[src/rtl/adsr_env.sv]
// ADSR envelope generator: turns the note gate into a 16-bit gain ramp
// (attack/decay/sustain/release) that is updated on a prescaled tick.
module adsr_env #(
  parameter int unsigned CLKSPEED = 50_000_000,
  parameter int unsigned TICK_HZ  = 10_000
) (
  input  logic        clk,
  input  logic        rst_n,
  input  logic        gate,
  input  logic [15:0] attack_step,
  input  logic [15:0] decay_step,
  input  logic [15:0] sustain_level,
  input  logic [15:0] release_step,
  output logic [15:0] amp_out,
  output logic [2:0]  stage,
  output logic        busy
);

  localparam int unsigned DIV = CLKSPEED / TICK_HZ;
  localparam int unsigned CW  = $clog2(DIV);

  typedef enum logic [2:0] {
    IDLE    = 3'd0,
    ATTACK  = 3'd1,
    DECAY   = 3'd2,
    SUSTAIN = 3'd3,
    RELEASE = 3'd4
  } stage_t;

  stage_t        state_q, state_d;
  logic [15:0]   level_q, level_d;
  logic          gate_q;
  logic [CW-1:0] presc_q;
  logic          tick, rise, fall;
  logic [16:0]   att_sum, dec_diff, rel_diff;

  assign tick = (presc_q == CW'(DIV - 1));
  assign rise = gate & ~gate_q;
  assign fall = ~gate & gate_q;

  // State, level, gate history and free-running prescaler registers.
  always_ff @(posedge clk) begin
    if (!rst_n) begin
      state_q <= IDLE;
      level_q <= '0;
      gate_q  <= 1'b0;
      presc_q <= '0;
    end else begin
      state_q <= state_d;
      level_q <= level_d;
      gate_q  <= gate;
      presc_q <= tick ? '0 : presc_q + 1'b1;
    end
  end

  // Next stage and level: gate edges take precedence and freeze the level
  // for that cycle; otherwise the per-stage ramp runs on tick.
  always_comb begin
    state_d  = state_q;
    level_d  = level_q;
    att_sum  = {1'b0, level_q} + {1'b0, attack_step};
    dec_diff = {1'b0, level_q} - {1'b0, decay_step};
    rel_diff = {1'b0, level_q} - {1'b0, release_step};
    if (rise) begin
      state_d = ATTACK;
    end else if (fall && (state_q == ATTACK || state_q == DECAY ||
                          state_q == SUSTAIN)) begin
      state_d = RELEASE;
    end else begin
      case (state_q)
        IDLE:    level_d = '0;
        SUSTAIN: level_d = sustain_level;
        ATTACK: begin
          if (tick) begin
            if (attack_step == '0 || att_sum[16]) level_d = '1;
            else                                  level_d = att_sum[15:0];
            if (level_d == '1) state_d = DECAY;
          end
        end
        DECAY: begin
          if (tick) begin
            if (decay_step == '0 || dec_diff[16] || dec_diff[15:0] < sustain_level)
              level_d = sustain_level;
            else
              level_d = dec_diff[15:0];
            if (level_d == sustain_level) state_d = SUSTAIN;
          end
        end
        RELEASE: begin
          if (tick) begin
            if (release_step == '0 || rel_diff[16]) level_d = '0;
            else                                    level_d = rel_diff[15:0];
            if (level_d == '0) state_d = IDLE;
          end
        end
        default: begin
          state_d = IDLE;
          level_d = '0;
        end
      endcase
    end
  end

  assign amp_out = level_q;
  assign stage   = state_q;
  assign busy    = (state_q != IDLE);

endmodule

[config.mk]
export PLATFORM = ihp-sg13g2
export DESIGN_NAME = adsr_env
export DESIGN_NICKNAME = d
export VERILOG_FILES = /design/src/rtl/adsr_env.sv
export SDC_FILE = /design/constraint.sdc
export NUM_CORES = 1
export LEC_CHECK = 0
export BUFFER_PORTS_ARGS = -buffer_cell sg13g2_buf_1
export CAP_MARGIN = 20
export CORE_MARGIN = 18
export CORE_UTILIZATION = 29
export DETAILED_ROUTE_END_ITERATION = 7
export GPL_TIMING_DRIVEN = 0
export SETUP_SLACK_MARGIN = 0.1
export SYNTH_ARGS = -nofsm -noshare
export SYNTH_HDL_FRONTEND = slang
export SYNTH_SLANG_ARGS = --single-unit
export TNS_END_PERCENT = 5
[constraint.sdc]
create_clock -name clk -period 5.8 [get_ports clk]
set_clock_uncertainty 0.1 [all_clocks]
set_input_delay 0.58 -clock clk [delete_from_list [all_inputs] [get_ports clk]]
set_output_delay 0.58 -clock clk [all_outputs]
set_load 0.1 [all_outputs]
==> results.tsv, run 1 <==
metric	value	unit
synth_top_cell_by_area	dfrbpq_1	
drc	0	
switching_share	41.1	%
worst_slew_pin_slew	0.442	ns
worstPathMaxFanout	8	
final-instance-count-excl-fill	1151	
fin_crit	3.64	ns
worst_setup_path_start_kind	input port	
io-pin-count	87	
ctsHoldBuffers	0	
r2r_start	amp_out[3]	
nWellTaps	0	
fin_area	12500	sq um
finalCritPeriodShare	62.7	%
power.internal	0.663	mW
drv_fanout	0	
crit_end	amp_out[10]	
yosysWarnings	1	
cts.clk_slew.worst_paths	0.03	ns
power_frac_seq	29.9	%
routed.top_layer	Metal5	
crit_required	5.73	ns
r2r-end	amp_out[10]	
status	complete, no violations	
vias_per_cell	6.62	
grt_max_degree	9	
rsz0062_at_grt	false	
grt.total_usage	8.14	%
routed-wl-metal4	2130	um
p_switching	0.463	mW
nNetsFinal	1213	
n_fill_cell	2661	
synth_top_cell_area_share	14.3	%
power_density	90.2	nW/um^2
worstRegToRegCells	20	
cp.arrival	3.57	ns
placedCellCount	1135	
cts_root_buffer	buf_8	
drive_gt1_share	5.82	%
cts_made_buffers	9	
dpl_cell_area	12300	sq um
dieArea	54400	sq um
ir_drop	2.01	mV
start_util	29.8	%
combPwrFrac	52.6	%
coreArea	37900	sq um
cts-resized-gates	0	
relSlewSlack	82.4	%
dp_hpwl	28600	um
layout.area.seq	1620	sq um
globalplace.congestion	0.510	
slew_violations	0	
crit_path_start	decay_step[3]	
clk_path_buf_depth	2	
antenna_found_initial	0	
rows	51	
dr.pass1.iters	5	
synth_commonest_cells	108 x nor2_1, 89 x o21ai_1, 81 x a21oi_1	
cts_sinks	33	
cts_setup_buffers	0	
synthFlopType	dfrbpq_1	
synthTopCellsByArea	dfrbpq_1 14%, xnor2_1 7.8%, o21ai_1 7.2%, nor2_1 6.9%, a21oi_1 6.5%	
wl	33700	um
hp-class	register to register	
setup_viol	0	
wl_metal2	15400	um
vias	7625	
synth_cell_type_count	40	
syn_inst	1002	
cts_tree	built	
multiInputGateArea	8510	sq um
die_h	233	um
max_cap_viol_count	0	
clk_latency	0.18	ns
power.leakage	1620	nW
hold_ws	0.192	ns
metal3_length	16200	um
final_util	33.0	%
seq_area_frac_synth	14.3	%
area_growth	10.8	%
reg2reg_slack	2.23	ns
gr-total-overflow	0	
cts_max_level	3	
setup_tns	0	ns
fmax	275	MHz
grt_pass1_vias	7366	
port-buffer-count	62	
cp-end-kind	register	
worst-setup-path-type	input port to register	
syn_area	11300	sq um
ant_nets	0	
clkPwrFrac	17.5	%
fp.dieW	233	um
n_antenna_cell	0	
grt_pass1_wl	50500	um
wl_per_cell	29.3	um
ys_ff_latch	33	
first_iter_violations	475	
avgSynthCellArea	11.3	sq um
yosysMostFrequentCell	nor2_1	
finalHoldViolations	0	
==> routing by layer <==
metal   up-vias  track usage [%]
Metal4        2            0.304
Metal2     3560             18.9
Metal1     3775                -
Metal5        -                0
Metal3      288             13.9
==> how the worst min path moves through the flow <==
stage,end,startpoint,cells past startpoint,slack [ns]
6_report,presc_q[0],presc_q[0],1,0.19
3_3_place_gp,presc_q[0],presc_q[0],1,0.19
3_5_place_dp,presc_q[0],presc_q[0],1,0.19
4_1_cts,presc_q[0],presc_q[0],1,0.20
2_1_floorplan,presc_q[0],presc_q[0],1,0.17
5_1_grt,presc_q[0],presc_q[0],1,0.22
==> worst max-delay path: stages <==
cell,delay [ns]
buf_2,0.08
buf_1,0.19
nand2b_1,0.11
and2_1,0.09
a221oi_1,0.14
buf_2,0.16
o21ai_1,0.08
buf_4,0.09
buf_1,0.14
a221oi_1,0.16
buf_2,0.13
xor2_1,0.18
nor2_1,0.06
or3_1,0.18
a221oi_1,0.15
buf_8,0.13
buf_1,0.23
buf_16,0.14
buf_1,0.22
nor3_2,0.07
o21ai_1,0.12
a221oi_1,0.12
==> cell usage in the layout, fill, tap and decap left out, types with 6 or more instances in the layout <==
| cell | n |
|---|---|
| nand4_1 | 14 |
| tiehi | 33 |
| a21o_1 | 27 |
| a22oi_1 | 13 |
| xnor2_1 | 61 |
| or2_1 | 10 |
| buf_1 | 147 |
| buf_8 | 15 |
| nor2_1 | 108 |
| or3_1 | 12 |
| buf_2 | 17 |
| o21ai_1 | 89 |
| a21oi_1 | 81 |
| and2_1 | 31 |
| nand2_1 | 76 |
| buf_4 | 10 |
| inv_1 | 60 |
| and3_1 | 8 |
| dfrbpq_1 | 33 |
| mux2_1 | 10 |
| nor3_1 | 49 |
| xor2_1 | 26 |
| a221oi_1 | 40 |
| nor4_1 | 33 |
| nor2b_1 | 38 |
| nor3_2 | 6 |
| nand2b_1 | 41 |
| nand3_1 | 27 |
| nand3b_1 | 9 |
==> logic make-up after synthesis <==
family | after synthesis | synth area share (%)
mux | 10 | 1.61
compound gates | 254 | 23.6
xor+xnor | 87 | 11.2
flops | 33 | 14.3
simple gates | 482 | 38.9
buf+inv | 135 | 10.3
other cells | 1 | 0.0643
==> state kept, by name, indices dropped and copies added, names as in the netlist <==
signal / cells
amp_out: 16
presc_q: 13
stage: 3
gate_q: 1
==> stage by stage <==
| stage | total power [mW] | setup WS [ns] |
|---|---|---|
| 5_1_grt | 1.19 | 1.97 |
| 3_3_place_gp | 0.900 | 2.63 |
| 2_1_floorplan | 0.777 | 3.07 |
| 4_1_cts | 1.12 | 2.23 |
| 6_report | 1.13 | 2.16 |
| 3_5_place_dp | 0.921 | 2.04 |
==> final cells by class <==
| cell class | instances | area share (%) |
|---|---|---|
| Clock buffer | 9 | 1.70 |
| Clock inverter | 7 | 0.305 |
| Tie cell | 33 | 1.91 |
| Multi-Input combinational cell | 833 | 68.0 |
| Buffer | 81 | 6.92 |
| Inverter | 54 | 2.36 |
| Sequential cell | 33 | 12.9 |
| Timing Repair Buffer | 101 | 5.86 |
==> power by group through the flow <==
stage | logic [mW] | registers (mW) | clock network [mW]
6_report | 0.594 | 0.337 | 0.197
5_1_grt | 0.645 | 0.338 | 0.210
4_1_cts | 0.584 | 0.337 | 0.200
3_5_place_dp | 0.581 | 0.340 | 0
3_3_place_gp | 0.561 | 0.339 | 0
2_1_floorplan | 0.391 | 0.385 | 0
No activity file was read; power rests on OpenSTA's default activity.
==> run 2: changes to the inputs <==
==> constraint.sdc (replaced) <==
create_clock -name clk -period 3.1 [get_ports clk]
set_clock_uncertainty 0.1 [all_clocks]
set_input_delay 0.31 -clock clk [delete_from_list [all_inputs] [get_ports clk]]
set_output_delay 0.31 -clock clk [all_outputs]
set_load 0.1 [all_outputs]
==> results.tsv, run 2 (same netlist as run 1, synthesis figures left out) <==
metric	value	unit	change
status	complete, no violations		
power_frac_seq	28.8	%	-1.1 points
die_h	233	um	unchanged
ir_drop	5.21	mV	+160%
nWellTaps	0		unchanged
nNetsFinal	1256		+3.5%
n_antenna_cell	0		unchanged
n_fill_cell	2641		-0.75%
switching_share	40.9	%	-0.18 points
final_cell_mix	170 x buf_1, 107 x nor2_1, 89 x o21ai_1, 78 x a21oi_1, 76 x nand2_1		
cts_tree	built		
drc	0		unchanged
whs_path_depth	1		unchanged
post-place-ws	-0.395	ns	-2.44 ns
ctsHoldBuffers	0		unchanged
dp_hpwl	28600	um	unchanged
multiInputGateArea	8640	sq um	+1.6%
whs_endpoint	presc_q[0]		
cp-end-kind	register		
worstHoldStart	presc_q[0]		
vias	7825		+2.6%
first_iter_violations	469		-1.3%
critPathBufInv	11		+1
cts_root_buffer	buf_8		
critPathSlowestCell	a221oi_1		
power.leakage	1590	nW	-1.9%
crit_cells	22		unchanged
layout.area.seq	1620	sq um	+0.45%
cts_sinks	33		unchanged
final_util	34.6	%	+1.6 points
area_growth	16.1	%	
finalHoldViolations	0		unchanged
rows	51		unchanged
rsz0062_at_grt	true		
worstPathMaxFanout	8		unchanged
grt_max_degree	9		unchanged
start_util	29.8	%	unchanged
worst_slew_pin_slew	0.442	ns	-0.00000167 ns
fmax	344	MHz	
vias_per_cell	6.55		-1.1%
power_density	168	nW/um^2	+86%
fin_ws	0.190	ns	-1.97 ns
fp.dieW	233	um	unchanged
globalplace.congestion	0.510		unchanged
cts_max_level	3		unchanged
dr.pass1.iters	4		-1
cpPeakStageDelay	0.20	ns	-0.03 ns
worst_setup_path_start_kind	register		
ant_nets	0		unchanged
fin_crit	2.91	ns	
largest_reg_flops	16		unchanged
combPwrFrac	54.4	%	+1.8 points
max_cap_viol_count	0		unchanged
drive_gt1_share	9.38	%	+3.6 points
finalCritPeriodShare	93.9	%	
grt_pass1_wl	50900	um	+0.70%
setup_viol	0		unchanged
cts.clk_slew.worst_paths	0.03	ns	about the same
clkPwrFrac	16.8	%	-0.7 points
r2r_start	amp_out[3]		
fin_area	13100	sq um	+4.8%
reg2reg_slack	0.19	ns	-2.04 ns
p_total	2.20	mW	+95%
critical_path.cell_chain	buf_4 -> buf_8 -> inv_4 -> o21ai_1 -> a221oi_1 -> buf_2 -> o21ai_1 -> buf_4 -> buf_4 -> a221oi_1 -> buf_2 -> buf_1 -> xor2_1 -> nor2_1 -> or3_1 -> a21o_1 -> buf_4 -> buf_4 -> buf_8 -> nor3_2 -> o21ai_1 -> a221oi_1		
power.internal	1.30	mW	+96%
clk_path_buf_depth	2		unchanged
port-buffer-count	62		unchanged
drv_fanout	0		unchanged
cp_top_family	buffers and inverters		
antenna_found_initial	0		unchanged
grt_pass1_vias	7425		+0.80%
dpl_cell_area	12300	sq um	unchanged
dieArea	54400	sq um	unchanged
cts_made_buffers	9		unchanged
crit_top_cell	buf_4		
hp-class	register to register		
slew_violations	0		unchanged
coreArea	37900	sq um	unchanged
io-pin-count	87		unchanged
wl	34700	um	+3.0%
r2r-end	amp_out[9]		
p_switching	0.899	mW	+94%
worst-setup-path-type	register to register		
cp.arrival	2.82	ns	-0.75 ns
layout_commonest_cell	buf_1		
grt.total_usage	8.20	%	+0.053 points
worstRegToRegCells	22		+10%
relSlewSlack	82.4	%	unchanged
clk_latency	0.18	ns	about the same
crit_required	3.01	ns	-2.72 ns
gr-total-overflow	0		unchanged
wl_per_cell	29.1	um	-0.68%
==> run 2: metrics by stage <==
step,instances,hold WS [ns],TNS (ns)
5_1_grt,1194,0.194,0
3_5_place_dp,1135,0.188,-3.63
3_3_place_gp,1096,0.185,0
4_1_cts,1167,0.193,0
6_report,1194,0.192,0
2_1_floorplan,1034,0.169,0
==> run 2: per-layer routing <==
layer / routed length, um / part of all wire (%) / GRT usage [%] / up-vias
Metal1: - / - / - / 3863
Metal2: 16100 / 46 / 19.0 / 3645
Metal3: 16300 / 47 / 13.9 / 312
Metal4: 2320 / 6.7 / 0.385 / 5
Metal5: 86 / 0.25 / 0 / -
==> run 2: area by class of cell <==
| class | count | share of cell area, % |
|---|---|---|
| clock inverters | 7 | 0.291 |
| multi-input cells | 833 | 65.9 |
| flip-flops and latches | 33 | 12.4 |
| repair buffers | 144 | 9.09 |
| tie cells | 33 | 1.83 |
| clock buffers | 9 | 1.62 |
| plain buffers | 81 | 6.60 |
| inverters | 54 | 2.30 |
==> run 2: how the worst max path moves through the flow <==
stage	to	startpoint
final	amp_out[9]	amp_out[3]
after global routing	amp_out[9]	amp_out[3]
after CTS	amp_out[10]	amp_out[1]
after detailed placement	amp_out[12]	amp_out[3]
after global placement	amp_out[9]	decay_step[2]
after floorplan	amp_out[4]	amp_out[3]
==> run 2: what timing repair did <==
item,CTS,global route
endpoints found under the setup margin,16,18
resized for setup,22,37
setup buffers,16,27
pin swaps,12,54
==> run 2: power by group through the flow <==
stage | clock [mW] | combinational, mW | sequential, mW
6_report | 0.369 | 1.20 | 0.632
2_1_floorplan | 0 | 0.732 | 0.721
3_5_place_dp | 0 | 1.09 | 0.636
3_3_place_gp | 0 | 1.05 | 0.634
4_1_cts | 0.373 | 1.12 | 0.631
5_1_grt | 0.394 | 1.29 | 0.635
==> run 3: changes to the inputs <==
--- a/config.mk
+++ b/config.mk
@@ -11,6 +11,7 @@
 export CORE_UTILIZATION = 29
 export DETAILED_ROUTE_END_ITERATION = 7
 export GPL_TIMING_DRIVEN = 0
+export MAX_ROUTING_LAYER = Metal4
 export SETUP_SLACK_MARGIN = 0.1
 export SYNTH_ARGS = -nofsm -noshare
 export SYNTH_HDL_FRONTEND = slang
==> results.tsv, run 3 (same netlist as run 1, synthesis figures left out) <==
metric	value	unit	change
cts_root_buffer	buf_8		
worstRegToRegCells	21		-4.5%
dp_hpwl	28600	um	unchanged
ant_nets	0		unchanged
wl	35000	um	+0.83%
rows	51		unchanged
port-buffer-count	62		unchanged
worst_slew_pin_slew	0.444	ns	+0.00151 ns
n_fill_cell	2638		-0.11%
crit_required	3.02	ns	about the same
r2r_start	amp_out[2]		
die_h	233	um	unchanged
worstHoldStart	presc_q[0]		
fin_crit	2.96	ns	+0.0475 ns
fmax	338	MHz	-1.6%
finalHoldViolations	0		unchanged
power.leakage	1580	nW	-0.78%
clk_latency	0.18	ns	about the same
fp.dieW	233	um	unchanged
final_cell_mix	181 x buf_1, 107 x nor2_1, 89 x o21ai_1, 77 x a21oi_1, 76 x nand2_1		
fin_ws	0.142	ns	-0.0475 ns
ir_drop	3.34	mV	-36%
finalCritPeriodShare	95.4	%	+1.5 points
post-place-ws	-0.395	ns	unchanged
drc	0		unchanged
relSlewSlack	82.3	%	about the same
whs_endpoint	presc_q[0]		
ctsHoldBuffers	0		unchanged
vias	7959		+1.7%
first_iter_violations	520		+11%
cp.arrival	2.88	ns	+0.06 ns
cts_made_buffers	9		unchanged
hp-class	register to register		
drv_fanout	0		unchanged
layout.area.seq	1620	sq um	unchanged
drive_gt1_share	9.75	%	+0.37 points
critPathSlowestCell	a221oi_1		
max_cap_viol_count	0		unchanged
dr.pass1.iters	5		+1
grt_max_degree	9		unchanged
cts_sinks	33		unchanged
nNetsFinal	1272		+1.3%
setup_tns	0	ns	unchanged
p_total	2.24	mW	+2.1%
multiInputGateArea	8640	sq um	about the same
coreArea	37900	sq um	unchanged
whs_path_depth	1		unchanged
cts.clk_slew.worst_paths	0.03	ns	about the same
worstPathMaxFanout	8		unchanged
gr-total-overflow	0		unchanged
grt.total_usage	11.4	%	+3.2 points
layout_commonest_cell	buf_1		
rsz0062_at_grt	true		
cts_max_level	3		unchanged
grt_pass1_wl	50900	um	+0.18%
critical_path.cell_chain	buf_2 -> nand2b_2 -> o21ai_1 -> a221oi_1 -> buf_2 -> buf_1 -> o21ai_1 -> buf_2 -> a21o_1 -> mux2_1 -> nor4_2 -> a21oi_1 -> o21ai_1 -> a221oi_1 -> buf_8 -> buf_16 -> buf_16 -> buf_16 -> nor3_2 -> o21ai_1 -> a221oi_1		
grt_pass1_vias	7478		+0.71%
area_growth	18.2	%	
dieArea	54400	sq um	unchanged
globalplace.congestion	0.631		+24%
crit_top_cell	o21ai_1		
status	complete, no violations		
clk_path_buf_depth	2		unchanged
start_util	29.8	%	unchanged
slew_violations	0		unchanged
worst_setup_path_start_kind	input port		
wl_per_cell	28.9	um	-0.51%
antenna_found_initial	0		unchanged
io-pin-count	87		unchanged
setup_viol	0		unchanged
cts_tree	built		
reg2reg_slack	0.15	ns	-0.04 ns
cpPeakStageDelay	0.21	ns	about the same
nWellTaps	0		unchanged
r2r-end	amp_out[10]		
vias_per_cell	6.58		+0.37%
n_antenna_cell	0		unchanged
power_density	168	nW/um^2	+0.35%
largest_reg_flops	16		unchanged
worst-setup-path-type	input port to register		
cp-end-kind	register		
run 3: worst max path at each step:
stage | from | to | slack, ns | cells after the start
global placement | decay_step[2] | amp_out[9] | 0.20 | 16
CTS | amp_out[1] | amp_out[10] | 0.08 | 21
floorplan | amp_out[3] | amp_out[4] | 0.39 | 17
finish | decay_step[2] | amp_out[10] | 0.14 | 21
global route | amp_out[7] | amp_out[10] | 0.05 | 22
detailed placement | amp_out[3] | amp_out[12] | -0.40 | 20
run 3: metal layers:
layer   up-vias  wire length, um  global-route usage (%)
Metal4        0             2810                   0.409
Metal2     3675            15900                    19.1
Metal3      394            16400                    13.9
Metal1     3890                -                       -
Metal5        -                0                       -
run 3: area by class of cell:
cell class                 instances  share of cell area, %
buffer                            81                   6.69
clock buffer                       9                   1.59
inverter                          54                   2.31
clock inverter                     7                  0.286
multi-input combinational        833                   64.8
sequential                        33                   12.2
timing repair buffer             160                   10.4
tie                               33                   1.79
run 3: critical path, delay by kind of cell:
family                 cells  cell delay [ns]
AND/OR/NAND/NOR            3             0.44
buffers and inverters      8             0.77
AO/OA/AOI/OAI              9             1.17
multiplexers               1             0.18
run 3: metrics by stage:
| stage | cell area, sq um | utilization, % | hold WS, ns | cells |
|---|---|---|---|---|
| after floorplan | 11500 | - | 0.169 | 1034 |
| after global placement | 12000 | 31.6 | 0.185 | 1096 |
| after detailed placement | 12300 | 32.3 | 0.188 | 1135 |
| after CTS | 12700 | 33.5 | 0.193 | 1167 |
| after global routing | 13300 | 35.2 | 0.193 | 1210 |
| final | 13300 | 35.2 | 0.192 | 1210 |
run 3: timing repair:
item	in CTS	in global routing
resized for setup	22	49
setup endpoints to repair	16	18
endpoints found under the hold margin	0	0
setup buffers	16	43
pin swaps	12	51
run 3: report_power, final:
part	switching [mW]	total [mW]	internal (mW)
Clock	0.147	0.368	0.220
Combinational	0.748	1.24	0.495
Sequential	0.0157	0.633	0.617
